## src/rtl/spi_pkg.sv

```systemverilog
// Shared types, constants and the round-robin pick function for the SPI transaction arbiter.
package spi_pkg;

    localparam logic [7:0] SPI_RD_COM  = 8'h0F;
    localparam int         SPI_COM_W   = 8;
    localparam int         SPI_ADDR_W  = 16;
    localparam int         SPI_DATA_W  = 32;
    localparam int         SPI_MAX_REQ = 8;
    localparam int         SPI_ID_W    = 3;
    localparam int         SPI_STATE_W = 3;

    typedef enum logic [SPI_STATE_W-1:0] {
        ST_IDLE      = 3'd0,
        ST_LAUNCH    = 3'd1,
        ST_WAIT_DONE = 3'd2,
        ST_WAIT_END  = 3'd3,
        ST_TIMEOUT   = 3'd4,
        ST_RESP      = 3'd5,
        ST_GAP       = 3'd6
    } spi_state_e;

    // Returns {found, index}: first set bit of req at or above ptr, wrapping at num_req.
    function automatic logic [SPI_ID_W:0] rr_pick(
        input logic [SPI_MAX_REQ-1:0] req,
        input logic [SPI_ID_W-1:0]    ptr,
        input int                     num_req
    );
        logic [SPI_ID_W:0]   pick;
        logic [SPI_ID_W-1:0] slot;
        pick = '0;
        // Scan farthest-first so the slot closest to ptr overwrites the others.
        for (int k = SPI_MAX_REQ - 1; k >= 0; k--) begin
            if (k < num_req) begin
                slot = SPI_ID_W'((int'(ptr) + k) % num_req);
                if (req[slot]) begin
                    pick = {1'b1, slot};
                end
            end
        end
        return pick;
    endfunction

endpackage

```

## src/rtl/spi_rr_arbiter.sv

```systemverilog
// Combinational round-robin pick: one-hot grant plus index, starting the search at ptr.
module spi_rr_arbiter
    import spi_pkg::*;
#(
    parameter int NUM_REQ = 4
) (
    input  logic [NUM_REQ-1:0]  req,
    input  logic [SPI_ID_W-1:0] ptr,
    output logic                gnt_valid,
    output logic [SPI_ID_W-1:0] gnt_idx,
    output logic [NUM_REQ-1:0]  gnt_onehot
);

    logic [SPI_ID_W:0] pick;

    always_comb begin
        pick       = rr_pick(SPI_MAX_REQ'(req), ptr, NUM_REQ);
        gnt_valid  = pick[SPI_ID_W];
        gnt_idx    = pick[SPI_ID_W-1:0];
        gnt_onehot = gnt_valid ? (NUM_REQ'(1) << gnt_idx) : '0;
    end

endmodule

```

## src/rtl/spi_txn_arbiter.sv

```systemverilog
// Round-robin arbiter that sequences one register transaction at a time onto a shared SPI master
// and returns read data or a timeout error to the granted requester.
module spi_txn_arbiter
    import spi_pkg::*;
#(
    parameter int         NUM_REQ        = 4,
    parameter logic [7:0] RD_COM         = SPI_RD_COM,
    parameter int         TIMEOUT_CYCLES = 4096,
    parameter int         GAP_CYCLES     = 8
) (
    input  logic                          mclk,
    input  logic                          rst_n,
    input  logic [NUM_REQ-1:0]            req,
    input  logic [SPI_COM_W*NUM_REQ-1:0]  req_com,
    input  logic [SPI_ADDR_W*NUM_REQ-1:0] req_addr,
    input  logic [SPI_DATA_W*NUM_REQ-1:0] req_wdata,
    output logic [NUM_REQ-1:0]            ack,
    output logic                          rsp_err,
    output logic [SPI_DATA_W-1:0]         rsp_rdata,
    output logic                          busy,
    output logic [SPI_ID_W-1:0]           grant_id,
    output logic                          spi_run,
    output logic [SPI_COM_W-1:0]          spi_com,
    output logic [SPI_ADDR_W-1:0]         spi_addr,
    output logic [SPI_DATA_W-1:0]         mosi_data,
    input  logic [SPI_DATA_W-1:0]         miso_data,
    input  logic                          spi_done
);

    localparam int TO_W  = $clog2(TIMEOUT_CYCLES + 1);
    localparam int GAP_W = $clog2(GAP_CYCLES + 1);
    localparam logic [TO_W-1:0]  TO_LAST  = TO_W'(TIMEOUT_CYCLES - 1);
    localparam logic [GAP_W-1:0] GAP_LOAD = GAP_W'(GAP_CYCLES - 1);

    spi_state_e            state_q, state_d;
    logic [SPI_ID_W-1:0]   ptr_q, ptr_d;
    logic [SPI_ID_W-1:0]   grant_id_q, grant_id_d;
    logic [NUM_REQ-1:0]    gnt_oh_q, gnt_oh_d;
    logic [NUM_REQ-1:0]    ack_q, ack_d;
    logic                  spi_run_q, spi_run_d;
    logic [SPI_COM_W-1:0]  spi_com_q, spi_com_d;
    logic [SPI_ADDR_W-1:0] spi_addr_q, spi_addr_d;
    logic [SPI_DATA_W-1:0] mosi_data_q, mosi_data_d;
    logic                  rsp_err_q, rsp_err_d;
    logic [SPI_DATA_W-1:0] rsp_rdata_q, rsp_rdata_d;
    logic                  busy_q, busy_d;
    logic                  done_prev_q;
    logic [TO_W-1:0]       to_cnt_q, to_cnt_d;
    logic [GAP_W-1:0]      gap_cnt_q, gap_cnt_d;

    logic                  pick_valid;
    logic [SPI_ID_W-1:0]   pick_idx;
    logic [NUM_REQ-1:0]    pick_oh;
    logic [SPI_COM_W-1:0]  sel_com;
    logic [SPI_ADDR_W-1:0] sel_addr;
    logic [SPI_DATA_W-1:0] sel_wdata;
    logic                  done_rise;
    logic                  done_fall;

    spi_rr_arbiter #(
        .NUM_REQ    (NUM_REQ)
    ) u_rr (
        .req        (req),
        .ptr        (ptr_q),
        .gnt_valid  (pick_valid),
        .gnt_idx    (pick_idx),
        .gnt_onehot (pick_oh)
    );

    assign done_rise = spi_done & ~done_prev_q;
    assign done_fall = ~spi_done & done_prev_q;

    // Field mux with constant slice bounds per requester.
    always_comb begin
        sel_com   = '0;
        sel_addr  = '0;
        sel_wdata = '0;
        for (int i = 0; i < NUM_REQ; i++) begin
            if (pick_idx == SPI_ID_W'(i)) begin
                sel_com   = req_com[i*SPI_COM_W +: SPI_COM_W];
                sel_addr  = req_addr[i*SPI_ADDR_W +: SPI_ADDR_W];
                sel_wdata = req_wdata[i*SPI_DATA_W +: SPI_DATA_W];
            end
        end
    end

    always_comb begin
        // NOTE: every _d defaults to its _q (or idle value) first, so no path infers a latch.
        state_d     = state_q;
        ptr_d       = ptr_q;
        grant_id_d  = grant_id_q;
        gnt_oh_d    = gnt_oh_q;
        ack_d       = '0;
        spi_run_d   = spi_run_q;
        spi_com_d   = spi_com_q;
        spi_addr_d  = spi_addr_q;
        mosi_data_d = mosi_data_q;
        rsp_err_d   = rsp_err_q;
        rsp_rdata_d = rsp_rdata_q;
        to_cnt_d    = to_cnt_q;
        gap_cnt_d   = gap_cnt_q;

        unique case (state_q)
            ST_IDLE: begin
                if (pick_valid) begin
                    grant_id_d  = pick_idx;
                    gnt_oh_d    = pick_oh;
                    spi_com_d   = sel_com;
                    spi_addr_d  = sel_addr;
                    mosi_data_d = sel_wdata;
                    ptr_d       = (pick_idx == SPI_ID_W'(NUM_REQ - 1)) ? '0 : pick_idx + 1'b1;
                    state_d     = ST_LAUNCH;
                end
            end
            ST_LAUNCH: begin
                spi_run_d = 1'b1;
                to_cnt_d  = '0;
                state_d   = ST_WAIT_DONE;
            end
            ST_WAIT_DONE: begin
                // A done edge on the terminal-count cycle still counts as success.
                if (done_rise) begin
                    spi_run_d = 1'b0;
                    state_d   = ST_WAIT_END;
                end else if (to_cnt_q == TO_LAST) begin
                    spi_run_d = 1'b0;
                    state_d   = ST_TIMEOUT;
                end else begin
                    to_cnt_d = to_cnt_q + 1'b1;
                end
            end
            ST_WAIT_END: begin
                if (done_fall) begin
                    rsp_rdata_d = (spi_com_q == RD_COM) ? miso_data : '0;
                    rsp_err_d   = 1'b0;
                    ack_d       = gnt_oh_q;
                    state_d     = ST_RESP;
                end
            end
            ST_TIMEOUT: begin
                rsp_rdata_d = '0;
                rsp_err_d   = 1'b1;
                ack_d       = gnt_oh_q;
                state_d     = ST_RESP;
            end
            ST_RESP: begin
                gap_cnt_d = GAP_LOAD;
                state_d   = ST_GAP;
            end
            ST_GAP: begin
                if (gap_cnt_q == '0) begin
                    state_d = ST_IDLE;
                end else begin
                    gap_cnt_d = gap_cnt_q - 1'b1;
                end
            end
            default: state_d = ST_IDLE;
        endcase

        busy_d = (state_d != ST_IDLE);
    end

    always_ff @(posedge mclk) begin
        // NOTE: flops use <= so every register in this block samples pre-edge values.
        if (!rst_n) begin
            state_q     <= ST_IDLE;
            ptr_q       <= '0;
            grant_id_q  <= '0;
            gnt_oh_q    <= '0;
            ack_q       <= '0;
            spi_run_q   <= 1'b0;
            spi_com_q   <= 8'h00;
            spi_addr_q  <= '0;
            mosi_data_q <= '0;
            rsp_err_q   <= 1'b0;
            rsp_rdata_q <= '0;
            busy_q      <= 1'b0;
            done_prev_q <= 1'b0;
            to_cnt_q    <= '0;
            gap_cnt_q   <= '0;
        end else begin
            state_q     <= state_d;
            ptr_q       <= ptr_d;
            grant_id_q  <= grant_id_d;
            gnt_oh_q    <= gnt_oh_d;
            ack_q       <= ack_d;
            spi_run_q   <= spi_run_d;
            spi_com_q   <= spi_com_d;
            spi_addr_q  <= spi_addr_d;
            mosi_data_q <= mosi_data_d;
            rsp_err_q   <= rsp_err_d;
            rsp_rdata_q <= rsp_rdata_d;
            busy_q      <= busy_d;
            done_prev_q <= spi_done;
            to_cnt_q    <= to_cnt_d;
            gap_cnt_q   <= gap_cnt_d;
        end
    end

    assign ack       = ack_q;
    assign rsp_err   = rsp_err_q;
    assign rsp_rdata = rsp_rdata_q;
    assign busy      = busy_q;
    assign grant_id  = grant_id_q;
    assign spi_run   = spi_run_q;
    assign spi_com   = spi_com_q;
    assign spi_addr  = spi_addr_q;
    assign mosi_data = mosi_data_q;

endmodule

```

## config.mk

```make
export PLATFORM = asap7
export DESIGN_NAME = spi_txn_arbiter
export DESIGN_NICKNAME = d
export VERILOG_FILES = /design/src/rtl/spi_pkg.sv /design/src/rtl/spi_rr_arbiter.sv /design/src/rtl/spi_txn_arbiter.sv
export SDC_FILE = /design/constraint.sdc
export NUM_CORES = 1
export LEC_CHECK = 0
export BUFFER_PORTS_ARGS = -buffer_cell BUFx2_ASAP7_75t_R
export CAP_MARGIN = 20
export CORE_MARGIN = 0.75
export CORE_UTILIZATION = 55
export CORNER = BC
export CTS_CLUSTER_DIAMETER = 25
export DETAILED_ROUTE_END_ITERATION = 12
export PLACE_DENSITY = 0.85
export SLEW_MARGIN = 10
export SYNTH_ARGS = -nofsm -noshare
export SYNTH_HDL_FRONTEND = slang
export SYNTH_SLANG_ARGS = --single-unit
```

## constraint.sdc

```tcl
# times in ps, capacitances in fF
create_clock -name mclk -period 660 [get_ports mclk]
set_input_delay 66 -clock mclk [delete_from_list [all_inputs] [get_ports mclk]]
set_output_delay 66 -clock mclk [all_outputs]
set_load 1 [all_outputs]
```

# Yosys cells after proc, flatten, opt, wreduce, memory -nomap -nowiden
# Index checks and enable logic that the tools add are counted.
[op_classes]
add_sub_neg = 6
multipliers = 0
div_mod_pow = 0
magnitude_cmp = 4
eq_ne = 16
shifts = 1
mux = 46
n_bitwise = 7
reduce_logical = 15
[ops]
columns = ["cell", "count"]
rows = [
  ["32-bit two-way mux", 6],
  ["16-bit two-way mux", 4],
  ["32-bit one-hot mux with 2 select lines", 1],
  ["8-bit two-way mux", 4],
  ["13-bit two-way mux", 2],
  ["13-bit one-hot mux with 2 select lines", 1],
  ["4-bit two-way mux", 6],
  ["3-bit one-hot mux with 7 select lines", 1],
  ["4-bit one-hot mux with 2 select lines", 2],
  ["3-bit two-way mux", 5],
  ["13-bit by 1-bit adder with 13-bit output (second input constant)", 1],
  ["13-bit by 12-bit == test with 1-bit output (second input constant)", 1],
  ["3-bit by 2-bit == test with 1-bit output (second input constant)", 4],
  ["3-bit by 4-bit less-than comparator with 1-bit output (second input constant)", 3],
  ["1-bit binary-select mux with 3-bit select", 3],
  ["3-bit == test (second input constant)", 3],
  ["8-bit by 4-bit == test with 1-bit output (second input constant)", 1],
  ["2-bit inequality test (second input constant)", 4],
  ["2-bit AND reduction", 4],
  ["1-bit two-way mux", 7],
  ["3-bit by 1-bit == test with 1-bit output (second input constant)", 2],
  ["3-bit logical NOT", 2],
  ["2-bit nonzero test", 3],
  ["2-bit OR reduction", 3],
  ["other kinds (15)", 22],
]
[word_totals]
reg_bits = 125
latchBits = 0
mem_bits_rw = 0
mem_bits_ro = 0
inputBits = 263
out_inout_bits = 98
wordCells = 110
memories = 0

# Logic depth before layout (Yosys ltp)
[depth]
depth_word = 14
mapped_depth = 9
depth_no_buf = 5

# Cells and area by module
# A second synthesis with hierarchy kept.
[unflattened]
cells_unflattened = 884
area_unflattened_um2 = 107.571
[by_module_without_submodules]
columns = ["module", "instances", "cells_per_inst", "area_per_inst_um2", "seq_area_each_um2"]
rows = [
  ["spi_txn_arbiter", 1, 849, 103.926, 36.742],
  ["spi_rr_arbiter", 1, 35, 3.645, 0.000],
]

# Worst setup path before layout
# No wires, ideal clock.
[synth_timing]
path_kind = "input -> register"
startpoint = "input req[1]"
endpoint = "register spi_addr_q[10], in the netlist spi_addr[10]"
setup_ps = 15.2
arrival_time_ps = 228.4
t_required_ps = 644.8
slack_ps = 416.4
cell_stages = 8
path_buffers = 3
cell_sequence = "BUFx3 > OR4x1 > NAND2x2 > AO31x2 > BUFx6f > BUFx6f > OA31x2 > AND3x2"
[synth_between]
elab_chain_len = 11
elab_cells_between_ends = 21
cone_classes = "3 x eq/ne; 16 x mux; 2 x reduce/logical"
[synth_lines]
columns = ["item", "line", "text"]
rows = [
  ["start: declaration", "spi_txn_arbiter.sv:13", "input logic [NUM_REQ-1:0] req,"],
  ["1-bit binary-select mux with 3-bit select", "spi_pkg.sv:35", "if (req[slot]) begin"],
  ["1-bit two-way mux (not written as such)", "spi_pkg.sv:35", ""],
  ["4-bit two-way mux (3 in series)", "spi_pkg.sv:35", ""],
  ["4-bit two-way mux (*)", "spi_pkg.sv:35", ""],
  ["3-bit logical NOT", "spi_txn_arbiter.sv:79", "if (pick_idx == SPI_ID_W'(i)) begin"],
  ["16-bit two-way mux (4 in series)", "spi_txn_arbiter.sv:79", ""],
  ["end signal: assignment", "spi_txn_arbiter.sv:189", "spi_addr_q <= spi_addr_d;"],
  ["end: declaration", "spi_txn_arbiter.sv:42", "logic [SPI_ADDR_W-1:0] spi_addr_q, spi_addr_d;"],
]
# Mark *: on every way between the ends. The rest lies on a longest branch, timed or not. The select of a mux whose other input is x is not followed.
# A chain may end at the register's enable or synchronous reset.

# Final worst setup path
[layout_timing]
startpoint = "register ptr_q[1]"
endpoint = "register spi_addr_q[3], in the netlist spi_addr[3]"
[layout_between]
elab_chain_len = 14
elab_cells_between_ends = 30
cone_classes = "3 x add/sub; 3 x eq/ne; 16 x mux; 3 x bitwise; 5 x reduce/logical"
[layout_lines]
columns = ["item", "line", "text"]
rows = [
  ["start: declaration", "spi_txn_arbiter.sv:36", "logic [SPI_ID_W-1:0] ptr_q, ptr_d;"],
  ["start signal: assignment", "spi_txn_arbiter.sv:183", "ptr_q <= ptr_d;"],
  ["2-bit adder", "spi_pkg.sv:34", "slot = SPI_ID_W'((int'(ptr) + k) % num_req);"],
  ["2-bit OR reduction (no source line)", "n/a", ""],
  ["1-bit AND (no source line)", "n/a", ""],
  ["1-bit binary-select mux with 3-bit select", "spi_pkg.sv:35", ""],
  ["1-bit two-way mux (not written as such)", "spi_pkg.sv:35", ""],
  ["4-bit two-way mux (3 in series)", "spi_pkg.sv:35", ""],
  ["4-bit two-way mux (*)", "spi_pkg.sv:35", ""],
  ["3-bit logical NOT", "spi_txn_arbiter.sv:79", ""],
  ["16-bit two-way mux (4 in series)", "spi_txn_arbiter.sv:79", ""],
]
# Marked as above.

==> impl_metrics.json <==
{
  "vias": 13300,
  "ys_types": 37,
  "drc": 0,
  "post-dp-hpwl_mm": 2.72,
  "hold_viol": 0,
  "die_y_um": 17.8,
  "p_per_area_nw_per_um2": 8200,
  "synthTopCellsByArea": "DFFHQNx1 (25%), AND2x2 (8.9%), OA31x2 (8.8%)",
  "multiInputGateArea_sq_um": 94.1,
  "gr-usage-m4": 0.0427,
  "design.final.nets": 1674,
  "power_frac_clock": 0.253,
  "grt_pass1_wl_mm": 6.03,
  "status": "complete, no violations",
  "via_per_inst": 8.59,
  "initial_core_util": 0.555,
  "synth.most_common_cell": "AND2x2",
  "worstMarginPinSlew_ps": 259,
  "tns_ps": 0,
  "drtIter0Drc": 446,
  "fin_skew_ps": 5.79,
  "grt_remaining_overflow": 0,
  "hold_buffers": 0,
  "p_comb_frac": 0.468,
  "required_ps": 718,
  "drive_gt1_frac": 0.544,
  "ant_nets": 0,
  "drt_first_pass_iters": 4,
  "ctsResizeCount": 0,
  "hold_start": "miso_data[30]",
  "clkTransAtPathRegs_ps": 15,
  "synthTopCellsByCount": "AND2x2 (149), BUFx2 (134), INVx1 (125)",
  "syn_to_final_growth_pct": 19.2,
  "clk_path_buf_depth": 2,
  "end_kind": "flop",
  "rsz0062_at_grt": "no",
  "slew_headroom": 0.191,
  "diodes": 0,
  "grt_max_degree": 79,
  "r2r_start": "ptr_q[1]",
  "crit_type": "flop to flop",
  "p_leak_nw": 102,
  "dieArea_sq_um": 318,
  "syn_nets": 1426,
  "synth_top_area_cell": "DFFHQNx1",
  "numCtsBuffers": 17,
  "grt_pass1_vias": 11900,
  "synth_top_area_frac": 0.246,
  "ys.flop_type": "DFFHQNx1",
  "crit_start": "ptr_q[1]",
  "register_area_sq_um": 36.2,
  "routabilityCongestion": 0.594,
  "routed_wirelength_mm": 3.94,
  "core_area_sq_um": 264,
  "synth_area_sq_um": 147,
  "port_buffers": 359,
  "drv_cap": 0,
  "synthesis.instances": 1163,
  "clock_latency_ps": 64,
  "r2r_slack_ps": 246,
  "grt_util_m2": 0.330,
  "layout_min_cycle_time_ps": 414,
  "power_frac_seq": 0.279,
  "min_path_type": "primary input to flop",
  "clock-root-buffer": "BUFx4",
  "m3_usage": 0.278,
  "swShare": 0.381,
  "cts_tree": "done",
  "ys_warn_count": 1,
  "max-vdd-ir-drop_uv": 3710,
  "slew_violations": 0,
  "n_fill_cell": 1323,
  "wl_per_cell_um": 2.55,
  "crit_arrival_ps": 472,
  "p_sw_mw": 0.546,
  "cts_setup_buffers": 0,
  "syn_avg_cell_area_sq_um": 0.126,
  "async_flop_share": 0,
  "finalCritPeriodShare": 0.627,
  "htree_levels": 4,
  "finalSetupViolations": 0,
  "max_freq_mhz": 2420,
  "startpoint_type": "flop",
  "ys_seq_area_frac": 0.246,
  "power.internal_mw": 0.887,
  "grt_util_all_layers": 0.143,
  "clock_sinks": 124,
  "placementRows": 60,
  "top_usage_layer": "M2",
  "fin_total_pwr_mw": 1.43,
  "ys_ff_latch": 124,
  "cp_max_fo": 70,
  "fp.dieW_um": 17.8,
  "io_pins": 361
}
[power groups by stage]
stage | combinational, mW | clock, mW | sequential, mW
after floorplan | 0.570 | 0 | 0.391
after global placement | 0.652 | 0 | 0.408
after detailed placement | 0.658 | 0 | 0.409
after CTS | 0.659 | 0.363 | 0.400
after global routing | 0.693 | 0.373 | 0.402
final | 0.671 | 0.363 | 0.400
[flip-flops by register name (all words and copies together), names as in the netlist, 2 cells and up]
register   count
gnt_oh_q       4
grant_id       2
rsp_rdata     32
spi_addr      16
gap_cnt_q      4
mosi_data     32
to_cnt_q      13
spi_com        8
state_q        3
ptr_q          2
ack            4
[worst paths after layout]
| check | end | cells past startpoint |
|---|---|---|
| hold / removal | rsp_rdata[30] | 2 |
| hold reg to reg | ack[0] | 1 |
| setup / recovery | spi_addr[3] | 7 |
| setup reg to reg | spi_addr[3] | 7 |
[worst max-delay path, cell delays in order (launching register included)]
cell and delay [ps]:
DFFHQNx1 58, INVx1 25, AO21x2 57, BUFx3 77, AOI221x1 38, BUFx3 34
OR4x1 37, AND3x1 13
[cell usage in the layout (no fill, tap or decap), types with 58 or more instances in the layout]
cell type,synthesis,final
AND2x2,149,149
BUFx2,134,359
OA21x2,71,71
OR4x1,111,111
DFFHQNx1,124,123
AOI221x1,59,59
OAI21x1,58,58
INVx1,125,124
OA31x2,59,59
AND3x1,65,65
[per-layer routing]
layer | up-vias | wire length [um] | share of wire
M1 | 4898 | - | -
M2 | 6888 | 1320 | 0.33
M3 | 1223 | 1840 | 0.47
M4 | 239 | 576 | 0.15
M5 | 4 | 201 | 0.051
M6 | 4 | 0 | 0
M7 | - | 0 | 0
[area by class of cell]
| type | count | share of cell area |
|---|---|---|
| flip-flops and latches | 124 | 0.207 |
| inverters | 127 | 0.0321 |
| clock buffers | 19 | 0.0243 |
| clock inverters | 13 | 0.0187 |
| well taps | 120 | 0.0200 |
| tie cells | 1 | 0.000250 |
| multi-input cells | 767 | 0.538 |
| repair buffers | 373 | 0.159 |
[cell families after synthesis]
group / count (synthesis) / synth area share
AOI/OAI and AO/OA: 387 / 0.400
and+or+nand+nor: 379 / 0.240
buffers and inverters: 271 / 0.112
DFF: 124 / 0.246
xor gates and xnor gates: 1 / 0.00109
other: 1 / 0.000298
[per-stage QoR]
| step | std cells | hold slack, ps | worst slack, ps | utilization | cell area, sq um |
|---|---|---|---|---|---|
| 3_3_place_gp | 1510 | 36.5 | 234 | 0.631 | 167 |
| 3_5_place_dp | 1510 | 36.8 | 232 | 0.631 | 167 |
| 4_1_cts | 1542 | 13.0 | 279 | 0.659 | 174 |
| 6_report | 1544 | 13.8 | 246 | 0.662 | 175 |
| 2_1_floorplan | 1163 | 35.9 | 416 | - | 147 |
| 5_1_grt | 1544 | 11.3 | 239 | 0.662 | 175 |
No activity file was read; power rests on OpenSTA's default activity.
